[src/rtl/lane_gather_serializer_pkg.sv]
// Shared definitions for the lane gather serializer: lane count, index
// type, mask type and the controller state encoding.
package lane_gather_serializer_pkg;

  // Number of vector lanes gathered per load; index codes 24..31 are unused.
  localparam int LANES = 24;

  // Width of the lane index; 5 bits cover lanes 0..23.
  localparam int IDX_W = 5;

  // Default element width in bits, used by the interface and the top.
  localparam int WIDTH_DEFAULT = 8;

  typedef logic [IDX_W-1:0] lane_idx_t;
  typedef logic [LANES-1:0] lane_mask_t;

  // Highest legal lane index; the final element of an unmasked vector.
  localparam lane_idx_t LAST_IDX = lane_idx_t'(LANES - 1);

  // IDLE: ready to capture a vector. SCAN: streaming the captured lanes.
  typedef enum logic {
    IDLE = 1'b0,
    SCAN = 1'b1
  } gather_state_t;

endpackage

[src/rtl/lane_gather_serializer_if.sv]
// Load and output streams of the lane gather serializer.
// slave  : the serializer's own view (captures the load, drives the stream).
// master : the surrounding logic (presents vectors, consumes elements).
interface lane_gather_serializer_if #(
  parameter int WIDTH = lane_gather_serializer_pkg::WIDTH_DEFAULT
);
  import lane_gather_serializer_pkg::*;

  // Vector capture side.
  logic                   load_valid;
  logic                   load_ready;
  logic [LANES*WIDTH-1:0] lane_data;
  lane_mask_t             lane_mask;

  // Scalar element stream.
  logic                   out_valid;
  logic                   out_ready;
  logic [WIDTH-1:0]       out_data;
  lane_idx_t              out_idx;
  logic                   out_last;

  modport master (
    output load_valid,
    output lane_data,
    output lane_mask,
    output out_ready,
    input  load_ready,
    input  out_valid,
    input  out_data,
    input  out_idx,
    input  out_last
  );

  modport slave (
    input  load_valid,
    input  lane_data,
    input  lane_mask,
    input  out_ready,
    output load_ready,
    output out_valid,
    output out_data,
    output out_idx,
    output out_last
  );

endinterface

[src/rtl/lane_gather_serializer_lane_next_finder.sv]
// Priority search over the lane mask: returns the lowest enabled lane whose
// index is >= 'from', and whether any such lane exists. With from = 0 it
// yields the first lane of a fresh vector; with from = idx+1 it yields the
// successor of the current lane (from may be 24, which finds nothing).
// Only present when LANE_SKIP_EN is defined; the unmasked build walks the
// lanes with a plain counter and needs no search.
`ifdef LANE_SKIP_EN
module lane_next_finder
  import lane_gather_serializer_pkg::*;
(
  input  lane_mask_t mask,
  input  lane_idx_t  from,
  output lane_idx_t  idx,
  output logic       found
);

  // Scan from the top down so the lowest qualifying lane is the last write.
  always_comb begin
    // NOTE: every output of a combinational block gets a default before any
    // conditional write, otherwise the tool infers a latch to hold it.
    idx   = '0;
    found = 1'b0;
    for (int i = LANES - 1; i >= 0; i--) begin
      if (mask[i] && (lane_idx_t'(i) >= from)) begin
        idx   = lane_idx_t'(i);
        found = 1'b1;
      end
    end
  end

endmodule
`endif

[src/rtl/lane_gather_serializer.sv]
// Lane gather serializer: captures a 24-lane vector in one cycle and then
// emits the lanes one per cycle on a valid/ready stream, lowest lane first.
//
// Build option LANE_SKIP_EN:
//   defined   - lane_mask selects the lanes to emit; disabled lanes cost no
//               bubbles and an all-zero mask emits nothing.
//   undefined - lane_mask is ignored; every load emits lanes 0..23 in order.
module lane_gather_serializer
  import lane_gather_serializer_pkg::*;
#(
  parameter int WIDTH = WIDTH_DEFAULT
)
(
  input  logic                     clk,
  input  logic                     rst_n,
  lane_gather_serializer_if.slave  bus
);

  gather_state_t                 state_q;
  gather_state_t                 state_d;
  lane_idx_t                     idx_q;
  lane_idx_t                     idx_d;
  logic [LANES-1:0][WIDTH-1:0]   data_q;
  logic                          capture;

  // Lane selection helpers, supplied by the build-specific block below.
  lane_idx_t                     start_idx;  // first lane of the incoming vector
  logic                          start_go;   // incoming vector has lanes to emit
  lane_idx_t                     step_idx;   // lane that follows idx_q
  logic                          last;       // idx_q is the final lane to emit

`ifdef LANE_SKIP_EN
  lane_mask_t                    mask_q;
  lane_mask_t                    find_mask;
  lane_idx_t                     find_from;
  lane_idx_t                     find_idx;
  logic                          find_hit;

  // One search serves both roles: in IDLE it looks at the incoming mask from
  // lane 0, in SCAN it looks at the captured mask strictly above idx_q.
  assign find_mask = (state_q == IDLE) ? bus.lane_mask : mask_q;
  assign find_from = (state_q == IDLE) ? lane_idx_t'(0) : idx_q + lane_idx_t'(1);

  lane_next_finder u_next_finder (
    .mask  (find_mask),
    .from  (find_from),
    .idx   (find_idx),
    .found (find_hit)
  );

  assign start_idx = find_idx;
  assign start_go  = find_hit;
  assign step_idx  = find_idx;
  assign last      = ~find_hit;

  // Capture the lane mask alongside the data.
  always_ff @(posedge clk) begin
    if (!rst_n) begin
      mask_q <= '0;
    end else if (capture) begin
      mask_q <= bus.lane_mask;
    end
  end
`else
  // Every lane is emitted, so the index is a plain 0..23 counter.
  logic unused_lane_mask;

  assign unused_lane_mask = ^bus.lane_mask;
  assign start_idx        = '0;
  assign start_go         = 1'b1;
  assign step_idx         = idx_q + lane_idx_t'(1);
  assign last             = (idx_q == LAST_IDX);
`endif

  // State and lane index registers.
  always_ff @(posedge clk) begin
    // NOTE: registers are written with non-blocking assignments so every
    // flop samples the pre-edge values, independent of statement order.
    if (!rst_n) begin
      state_q <= IDLE;
      idx_q   <= '0;
    end else begin
      state_q <= state_d;
      idx_q   <= idx_d;
    end
  end

  // Next state and index: capture in IDLE, advance or finish in SCAN.
  always_comb begin
    state_d = state_q;
    idx_d   = idx_q;
    capture = 1'b0;
    case (state_q)
      IDLE: begin
        if (bus.load_valid) begin
          capture = 1'b1;
          idx_d   = start_idx;
          if (start_go) begin
            state_d = SCAN;
          end
        end
      end
      SCAN: begin
        // load_valid is deliberately ignored until the vector drains.
        if (bus.out_ready) begin
          if (last) begin
            state_d = IDLE;
            idx_d   = '0;
          end else begin
            idx_d = step_idx;
          end
        end
      end
      default: begin
        state_d = IDLE;
        idx_d   = '0;
      end
    endcase
  end

  // Vector capture register.
  always_ff @(posedge clk) begin
    // NOTE: the lane storage is reset as well, so a reset leaves no stale
    // vector behind; it is a plain register bank, not a RAM macro.
    if (!rst_n) begin
      data_q <= '0;
    end else if (capture) begin
      data_q <= bus.lane_data;
    end
  end

  // Stream outputs: 24:1 select of the current lane, forced to 0 when idle.
  assign bus.load_ready = (state_q == IDLE);
  assign bus.out_valid  = (state_q == SCAN);
  assign bus.out_data   = (state_q == SCAN) ? data_q[idx_q] : '0;
  assign bus.out_idx    = idx_q;
  assign bus.out_last   = (state_q == SCAN) && last;

endmodule

[src/flat_wrapper.sv]
// flat-port wrapper written by rule: the top's interface ports become plain ports
module lane_gather_serializer_flat import lane_gather_serializer_pkg::*;
#(
  parameter int WIDTH = WIDTH_DEFAULT
)
  (clk, rst_n, bus_load_valid, bus_lane_data, bus_lane_mask, bus_out_ready, bus_load_ready, bus_out_valid, bus_out_data, bus_out_idx, bus_out_last);
  lane_gather_serializer_if #(.WIDTH(WIDTH)) bus_i ();
  input  logic clk;
  input  logic rst_n;
  input wire logic [$bits(bus_i.load_valid)-1:0] bus_load_valid;
  input wire logic [$bits(bus_i.lane_data)-1:0] bus_lane_data;
  input wire logic [$bits(bus_i.lane_mask)-1:0] bus_lane_mask;
  input wire logic [$bits(bus_i.out_ready)-1:0] bus_out_ready;
  output wire logic [$bits(bus_i.load_ready)-1:0] bus_load_ready;
  output wire logic [$bits(bus_i.out_valid)-1:0] bus_out_valid;
  output wire logic [$bits(bus_i.out_data)-1:0] bus_out_data;
  output wire logic [$bits(bus_i.out_idx)-1:0] bus_out_idx;
  output wire logic [$bits(bus_i.out_last)-1:0] bus_out_last;
  assign bus_i.load_valid = bus_load_valid;
  assign bus_i.lane_data = bus_lane_data;
  assign bus_i.lane_mask = bus_lane_mask;
  assign bus_i.out_ready = bus_out_ready;
  assign bus_load_ready = bus_i.load_ready;
  assign bus_out_valid = bus_i.out_valid;
  assign bus_out_data = bus_i.out_data;
  assign bus_out_idx = bus_i.out_idx;
  assign bus_out_last = bus_i.out_last;
  lane_gather_serializer #(.WIDTH(WIDTH)) u_core (.clk(clk), .rst_n(rst_n), .bus(bus_i));
endmodule
[config.mk]
export PLATFORM = ihp-sg13g2
export DESIGN_NAME = lane_gather_serializer_flat
export DESIGN_NICKNAME = d
export VERILOG_FILES = /design/src/rtl/lane_gather_serializer_pkg.sv /design/src/rtl/lane_gather_serializer_if.sv /design/src/rtl/lane_gather_serializer_lane_next_finder.sv /design/src/rtl/lane_gather_serializer.sv /design/src/flat_wrapper.sv
export SDC_FILE = /design/constraint.sdc
export NUM_CORES = 1
export LEC_CHECK = 0
export ABC_CLOCK_PERIOD_IN_PS = 960
export BUFFER_PORTS_ARGS = -buffer_cell sg13g2_buf_2
export CAP_MARGIN = 20
export CORE_UTILIZATION = 50
export DETAILED_ROUTE_END_ITERATION = 7
export PLACE_DENSITY = 0.83
export SLEW_MARGIN = 20
export SYNTH_ARGS = -nofsm -noshare
export SYNTH_HDL_FRONTEND = slang
export SYNTH_SLANG_ARGS = --single-unit
export TNS_END_PERCENT = 50
[constraint.sdc]
create_clock -name clk -period 0.96 [get_ports clk]
set_input_delay 0.096 -clock clk [delete_from_list [all_inputs] [get_ports clk]]
set_output_delay 0.096 -clock clk [all_outputs]
set_load 0.02 [all_outputs]
==> flow_metrics.py, run 1 <==
metrics = {
    "status": {
        "outcome": "finished, violations left",
        "violations": "fanout limit, setup timing",
    },
    "layout": {
        "fillers": 1263,
        "drive_gt1_share_pct": 24.8,
        "fin_nets": 1862,
        "syn_to_final_growth_pct": 53.5,
        "multi_input_area_mm2": 0.00822,
        "regArea_mm2": 0.00971,
        "antennaDiodeCount": 0,
    },
    "critical_path": {
        "r2r_cells": 7,
        "r2r_slack_ns": -0.25,
        "worstSetupPathType": "reg -> out",
        "r2r-start": "u_core.bus.out_idx[1]",
        "crit_fanout": 5,
        "crit_arrival_ns": 1.58,
        "critPathRequiredTime_ns": 0.86,
        "r2r_end": "u_core.bus.out_idx[4]",
        "cp-start-kind": "flip-flop",
        "crit_path_end_kind": "output pin",
    },
    "logic_synthesis": {
        "postSynthCellCount": 885,
        "yosysWarnings": 1,
        "ys_seq_area_share_pct": 51.2,
        "synth_top_area_cell": "dfrbpq_1",
        "ys_seq_elements": 198,
        "synthesis.area_mm2": 0.0190,
        "yosys.area.top_type_share_pct": 51.2,
        "synthFlopType": "dfrbpq_1",
        "yosys-top-cells-area": "dfrbpq_1 51%, mux2_1 20%, and2_1 9.3%",
        "postSynthAreaPerCell_um2": 21.4,
        "synth_common_cells": "205 x mux2_1, 198 x dfrbpq_1, 195 x and2_1, 47 x nand2b_1, 34 x o21ai_1",
        "post-synth-top-count-cell": "mux2_1",
        "yosysUniqueCellTypes": 30,
    },
    "sta": {
        "drv_fanout": 1,
        "period_needed_ns": 1.67,
        "hold_violations": 0,
        "fmax_mhz": 597,
        "max-slew-margin-rel_pct": 89.1,
        "clock_skew_ns": 0.00886,
        "worst_slew_pin_slew_ns": 0.272,
        "setup_viol": 139,
        "post-route-period-util_pct": 174,
        "setup_ws_ns": -0.715,
        "slew_violations": 0,
        "tns_ns": -9.43,
        "rsz0062_at_grt": "true",
    },
    "flow_run": {
        "maxCapViolCount": 0,
    },
    "power": {
        "combinationalPowerShare_pct": 13.1,
        "p_per_area_mw_per_mm2": 775,
        "power.leakage_nw": 862,
        "switching_share_pct": 17.3,
        "vdd_drop_max_v": 0.0222,
        "p_switching_mw": 3.90,
        "seqPwrFrac_pct": 53.1,
        "intPower_mw": 18.6,
        "power_mw": 22.5,
        "p_clk_share_pct": 33.8,
    },
    "floorplan": {
        "taps": 0,
        "fp-row-count": 51,
        "die-height_um": 230,
        "coreArea_mm2": 0.0375,
        "start_util_pct": 50.6,
        "die-area_mm2": 0.0528,
        "pin_count": 236,
        "die_w_um": 230,
    },
    "global_routing": {
        "grt_pass1_vias": 9695,
        "grt_pass1_wl_mm": 77.3,
        "gr-total-overflow": 0,
        "antenna_found_initial": 0,
        "grt_max_degree": 17,
        "grt_util_all_layers_pct": 13.2,
    },
    "placed_design": {
        "hpwl_mm": 34.1,
        "portBuffers": 211,
        "gp_congestion": 0.542,
    },
    "route": {
        "first_pass_iters": 5,
        "drtAntennaViolNets": 0,
        "vias": 9436,
        "first_iter_violations": 818,
        "wl_mm": 54.2,
        "drcViolationCount": 0,
        "wire_per_inst_um": 32.9,
        "vias_per_cell": 5.73,
    },
    "worst_hold_path": {
        "hp-class": "in -> reg",
        "hold_path_depth": 3,
        "min_from": "bus_lane_data[25]",
        "whs_endpoint": "u_core.data_q[25]",
    },
    "cts": {
        "cts_tree": "done",
        "clk_pin_slew_ns": 0.03,
        "clock_path_buffers": 3,
        "cts_buffers": 49,
        "root_buffer": "buf_8",
        "cts.sinks": 198,
        "clk_latency_ns": 0.37,
        "htreeDepth": 5,
    },
}
cell type report:
cell class,instances,share of cell area (%)
flip-flops and latches,198,33.4
multi-input cells,612,28.2
repair buffers,581,28.1
clock buffers,50,5.19
tie cells,198,4.94
clock inverters,6,0.112
inverters,2,0.0436
cells in the final DEF, fill, tap and decap left out:
cell | synthesis | final
xor2_1 | 2 | 2
nor2b_2 | 2 | 4
mux4_1 | 25 | 25
buf_2 | 11 | 247
dfrbpq_1 | 198 | 194
and3_1 | 2 | 1
or2_1 | 1 | 1
and2_2 | 1 | 3
dfrbpq_2 | 0 | 4
inv_2 | 1 | 1
and3_2 | 0 | 1
nor2b_1 | 5 | 3
o21ai_1 | 34 | 34
nor2_1 | 3 | 3
buf_8 | 24 | 95
buf_16 | 1 | 37
tiehi | 1 | 198
nor2_2 | 2 | 2
nand2_1 | 27 | 20
nand3b_1 | 2 | 2
a22oi_1 | 16 | 16
nor3_1 | 1 | 1
dlygate4sd3_1 | 0 | 184
buf_1 | 24 | 63
nand3_1 | 28 | 28
nand4_1 | 10 | 10
buf_4 | 12 | 5
nor3_2 | 1 | 1
inv_1 | 1 | 7
a21oi_2 | 0 | 1
nand2_2 | 0 | 7
a21oi_1 | 3 | 2
mux2_1 | 205 | 205
and2_1 | 195 | 193
nand2b_1 | 47 | 47
through the flow:
step	util (%)	std cells	hold slack [ns]	area, um2	setup slack, ns
finish	77.7	1647	0.0170	29100	-0.715
global route	77.7	1647	0.00437	29100	-0.795
CTS	76.2	1639	0.000947	28600	-0.716
detailed placement	62.7	1391	0.361	23500	-0.359
global placement	62.7	1391	0.359	23500	-0.375
floorplan	-	1082	0.227	20500	-0.0502
power groups by stage:
stage	clock, mW	combinational [mW]	sequential [mW]
4_1_cts	7.54	2.68	11.9
3_5_place_dp	0	2.11	12.0
6_report	7.63	2.95	12.0
3_3_place_gp	0	2.07	12.0
2_1_floorplan	0	1.43	11.9
5_1_grt	7.96	3.12	12.0
critical path: stages (launching register included):
cell	delay, ns
dfrbpq_2	0.24
buf_8	0.12
buf_16	0.08
mux4_1	0.26
mux2_1	0.16
nand2_2	0.04
nand3_1	0.16
buf_2	0.15
how the worst max path moves through the flow:
stage / start / endpoint / slack [ns] / cells past startpoint
floorplan: u_core.bus.out_idx[0] / bus_out_data[2] / -0.05 / 6
global placement: u_core.bus.out_idx[1] / bus_out_data[3] / -0.37 / 8
CTS: u_core.bus.out_idx[1] / bus_out_data[3] / -0.72 / 8
finish: u_core.bus.out_idx[0] / bus_out_data[0] / -0.71 / 7
detailed placement: u_core.bus.out_idx[0] / bus_out_data[0] / -0.36 / 7
global route: u_core.bus.out_idx[1] / bus_out_data[5] / -0.79 / 8
metal layers:
| metal | wire, um | global-route usage, % | vias to the layer above | part of all wire (%) |
|---|---|---|---|---|
| Metal5 | 0 | 0 | - | 0 |
| Metal4 | 3420 | 1.43 | 0 | 6.3 |
| Metal3 | 20600 | 18.1 | 406 | 38 |
| Metal2 | 30200 | 35.1 | 4468 | 56 |
| Metal1 | - | - | 4562 | - |
registers in the layout, summed over array words and instances, names as in the netlist:
name                  cells
u_core.bus.out_idx        5
u_core.bus.out_valid      1
u_core.data_q           192
cells by family (layout without fill, tap and decap cells):
group           count (synthesis)  after routing  synth area share (%)
buf+inv                        74            639                  5.66
other cells                     1            198                0.0383
compound gates                 53             53                  2.69
flops                         198            198                  51.2
mux                           230            230                  24.6
simple gates                  327            327                  15.6
xor+xnor                        2              2                 0.153
timing repair:
item,CTS,global route
setup endpoints to repair,59,145
hold buffers,182,2
pin swaps,16,26
gates resized for setup,54,46
setup buffers,11,9
hold endpoints to repair,182,2
Power figures use the tool's default switching activity.
==> run 2: changes to the inputs <==
--- a/config.mk
+++ b/config.mk
@@ -5,6 +5,7 @@
 export SDC_FILE = /design/constraint.sdc
 export NUM_CORES = 1
 export LEC_CHECK = 0
+export ABC_AREA = 1
 export ABC_CLOCK_PERIOD_IN_PS = 960
 export BUFFER_PORTS_ARGS = -buffer_cell sg13g2_buf_2
 export CAP_MARGIN = 20
==> run 2 against run 1 <==
- the flow still finishes with violations (fanout limit, setup timing)
- first-iteration DRC count grew to 2.5 times the previous value
- sequential cell count stayed put
- wire length is 38% higher
- combinational power is 22% higher
- count of clock-buffer cells in the layout stayed put
- largest cell class is now buffers
- utilization is 5.7 points higher
- largest power group unchanged
- die area hardly changed
- global-route usage is 1.8 points higher
- worst setup slack worse by 0.14 ns
- design area is 7.3% higher
- via count is 47% higher
- non-clock buffer count is 90 higher
==> flow_metrics.py, run 2 <==
metrics = {
    "status": {
        "outcome": "finished, violations left",
        "violations": "fanout limit, setup timing",
    },
    "layout": {
        "largest_reg_flops": 192,
        "drive_gt1_share_pct": 26.3,
        "fin_area_mm2": 0.0312,
        "fin_nets": 2310,
        "final_cell_mix": "241 x buf_2, 230 x o21ai_1, 206 x a21oi_1",
        "layout_commonest_cell": "buf_2",
        "regMostFlops": "u_core.data_q",
        "syn_to_final_growth_pct": 64.6,
        "final_util_pct": 83.3,
        "antennaDiodeCount": 0,
        "fillers": 1050,
    },
    "sta": {
        "setup_viol": 207,
        "period_needed_ns": 1.81,
        "worst_slew_pin_slew_ns": 0.306,
        "slew_violations": 0,
        "fmax_mhz": 552,
        "rsz0062_at_grt": "true",
        "post-route-period-util_pct": 189,
        "drv_fanout": 1,
        "max-slew-margin-rel_pct": 87.8,
        "clock_skew_ns": 0.0219,
        "setup_ws_ns": -0.850,
        "hold_violations": 0,
    },
    "logic_synthesis": {
        "yosysUniqueCellTypes": 24,
        "yosys-top-cells-area": "dfrbpq_1 51%, a21oi_1 11%, o21ai_1 11%",
        "post-synth-top-count-cell": "a21oi_1",
        "yosysWarnings": 1,
        "yosys.area.top_type_share_pct": 51.1,
        "synth_top_area_cell": "dfrbpq_1",
        "synthesis.area_mm2": 0.0190,
        "ys_seq_area_share_pct": 51.1,
        "postSynthAreaPerCell_um2": 14.9,
        "synthFlopType": "dfrbpq_1",
        "synth_common_cells": "234 x a21oi_1, 230 x o21ai_1, 198 x dfrbpq_1, 198 x inv_1, 113 x nand2_1",
        "ys_seq_elements": 198,
        "postSynthCellCount": 1271,
    },
    "placed_design": {
        "gp_congestion": 0.552,
        "placed_area_mm2": 0.0232,
        "portBuffers": 211,
        "hpwl_mm": 38.3,
    },
    "power": {
        "vdd_drop_max_v": 0.0264,
        "power.leakage_nw": 794,
        "p_per_area_mw_per_mm2": 758,
    },
    "global_routing": {
        "antenna_found_initial": 0,
        "grt_pass1_vias": 12200,
        "grt_pass1_wl_mm": 89.6,
        "gr-total-overflow": 0,
        "grt_max_degree": 17,
        "grt_util_all_layers_pct": 15.0,
    },
    "route": {
        "drcViolationCount": 0,
        "drtAntennaViolNets": 0,
        "vias": 13800,
        "first_iter_violations": 2069,
        "wl_mm": 74.9,
        "wire_per_inst_um": 35.8,
        "first_pass_iters": 5,
        "vias_per_cell": 6.60,
    },
    "critical_path": {
        "crit_fanout": 7,
        "crit_path_end_kind": "output pin",
        "crit_family": "simple AND/OR/NAND/NOR gates",
        "crit_arrival_ns": 1.71,
        "critPathRequiredTime_ns": 0.86,
        "worstSetupPathType": "reg -> out",
        "path_buf_inv": 5,
        "slowest_stage": "dfrbpq_2",
        "cp-start-kind": "flip-flop",
        "cp_cell_sequence": "buf_8 -> inv_8 -> buf_16 -> buf_8 -> nor2_1 -> nor3_1 -> nor2_1 -> nor2_1 -> nand2_1 -> nand2_2 -> nand2_1 -> nand2_2 -> buf_8",
        "slowest_delay_ns": 0.22,
    },
    "floorplan": {
        "pin_count": 236,
        "die-area_mm2": 0.0528,
        "taps": 0,
        "start_util_pct": 50.6,
        "coreArea_mm2": 0.0375,
        "fp-row-count": 51,
        "die_w_um": 230,
        "die-height_um": 230,
    },
    "cts": {
        "cts_buffers": 49,
        "cts_tree": "done",
        "root_buffer": "buf_8",
        "clock_path_buffers": 3,
        "clk_pin_slew_ns": 0.03,
        "cts.sinks": 198,
        "htreeDepth": 5,
        "clk_latency_ns": 0.39,
    },
    "worst_hold_path": {
        "hp-class": "in -> reg",
    },
    "flow_run": {
        "maxCapViolCount": 0,
    },
}
[run 2: cell count changes after synthesis, sizes merged, moves of 9 or more]
cell | before | now
and2 | 196 | 0
a21oi | 3 | 234
a22oi | 16 | 7
inv | 2 | 206
nor3 | 2 | 12
o21ai | 34 | 230
nand4 | 10 | 0
nand3 | 28 | 87
nand2b | 47 | 0
nor2 | 5 | 67
buf | 72 | 100
mux2 | 205 | 0
nand2 | 27 | 117
mux4 | 25 | 0
[run 2: repair_timing]
item / 4_1_cts / 5_1_grt
setup endpoints to repair: 159 / 191
gates resized for setup: 122 / 236
hold endpoints to repair: 193 / 0
hold buffers: 194 / 0
setup buffers: 23 / 30
pin swaps: 44 / 69
[run 2: layer usage]
layer	vias up	global-route usage [%]	wire, um
Metal2	6458	38.3	33500
Metal4	65	4.71	14600
Metal3	1526	19.5	26600
Metal5	-	0	229
Metal1	5784	-	-
[run 2: worst paths after layout]
kind / start / to / slack [ns] / depth (start not counted)
max: u_core.bus.out_idx[0] / bus_out_data[6] / -0.85 / 13
min: rst_n / u_core.data_q[170] / 0.08 / 4
max reg2reg: u_core.bus.out_idx[0] / u_core.bus.out_idx[3] / -0.62 / 11
min reg2reg: u_core.data_q[132] / u_core.data_q[132] / 0.29 / 2
[run 2: area by class of cell]
class	count	area, um2	area share (%)
Clock inverter	6	32.7	0.105
Inverter	206	1190	3.82
Timing Repair Buffer	671	10200	32.8
Clock buffer	50	1510	4.84
Tie cell	198	1440	4.60
Multi-Input combinational cell	766	7090	22.7
Sequential cell	198	9710	31.1
[run 2: cell families after synthesis]
family | after synthesis | share of synthesized area, %
AO/OA/AOI/OAI | 471 | 22.6
XOR/XNOR | 1 | 0.0765
buffers and inverters | 306 | 13.5
flip-flops | 198 | 51.1
other | 1 | 0.0383
AND/OR/NAND/NOR | 294 | 12.7
[run 2: power by group]
| part | internal [mW] | switching [mW] |
|---|---|---|
| clock network | 4.99 | 2.95 |
| logic | 1.85 | 1.76 |
| registers | 11.9 | 0.253 |
| total | 18.7 | 4.96 |
[run 2: tightest hold or removal path, cell delays in order]
cell and delay [ns]:
buf_2 0.08, buf_1 0.13, o21ai_1 0.07, a21oi_2 0.04
[run 2: metrics by stage]
stage | setup TNS, ns | power (mW) | hold WS (ns) | instances | setup WS, ns
floorplan | -0.110 | 13.2 | 0.172 | 1468 | -0.0284
global placement | -5.29 | 14.0 | 0.251 | 1800 | -0.334
detailed placement | -12.08 | 14.1 | 0.263 | 1802 | -0.340
CTS | -6.37 | 22.3 | 0.0351 | 2073 | -0.634
global route | -34.35 | 24.1 | 0.0506 | 2095 | -0.906
finish | -27.80 | 23.7 | 0.0763 | 2095 | -0.850
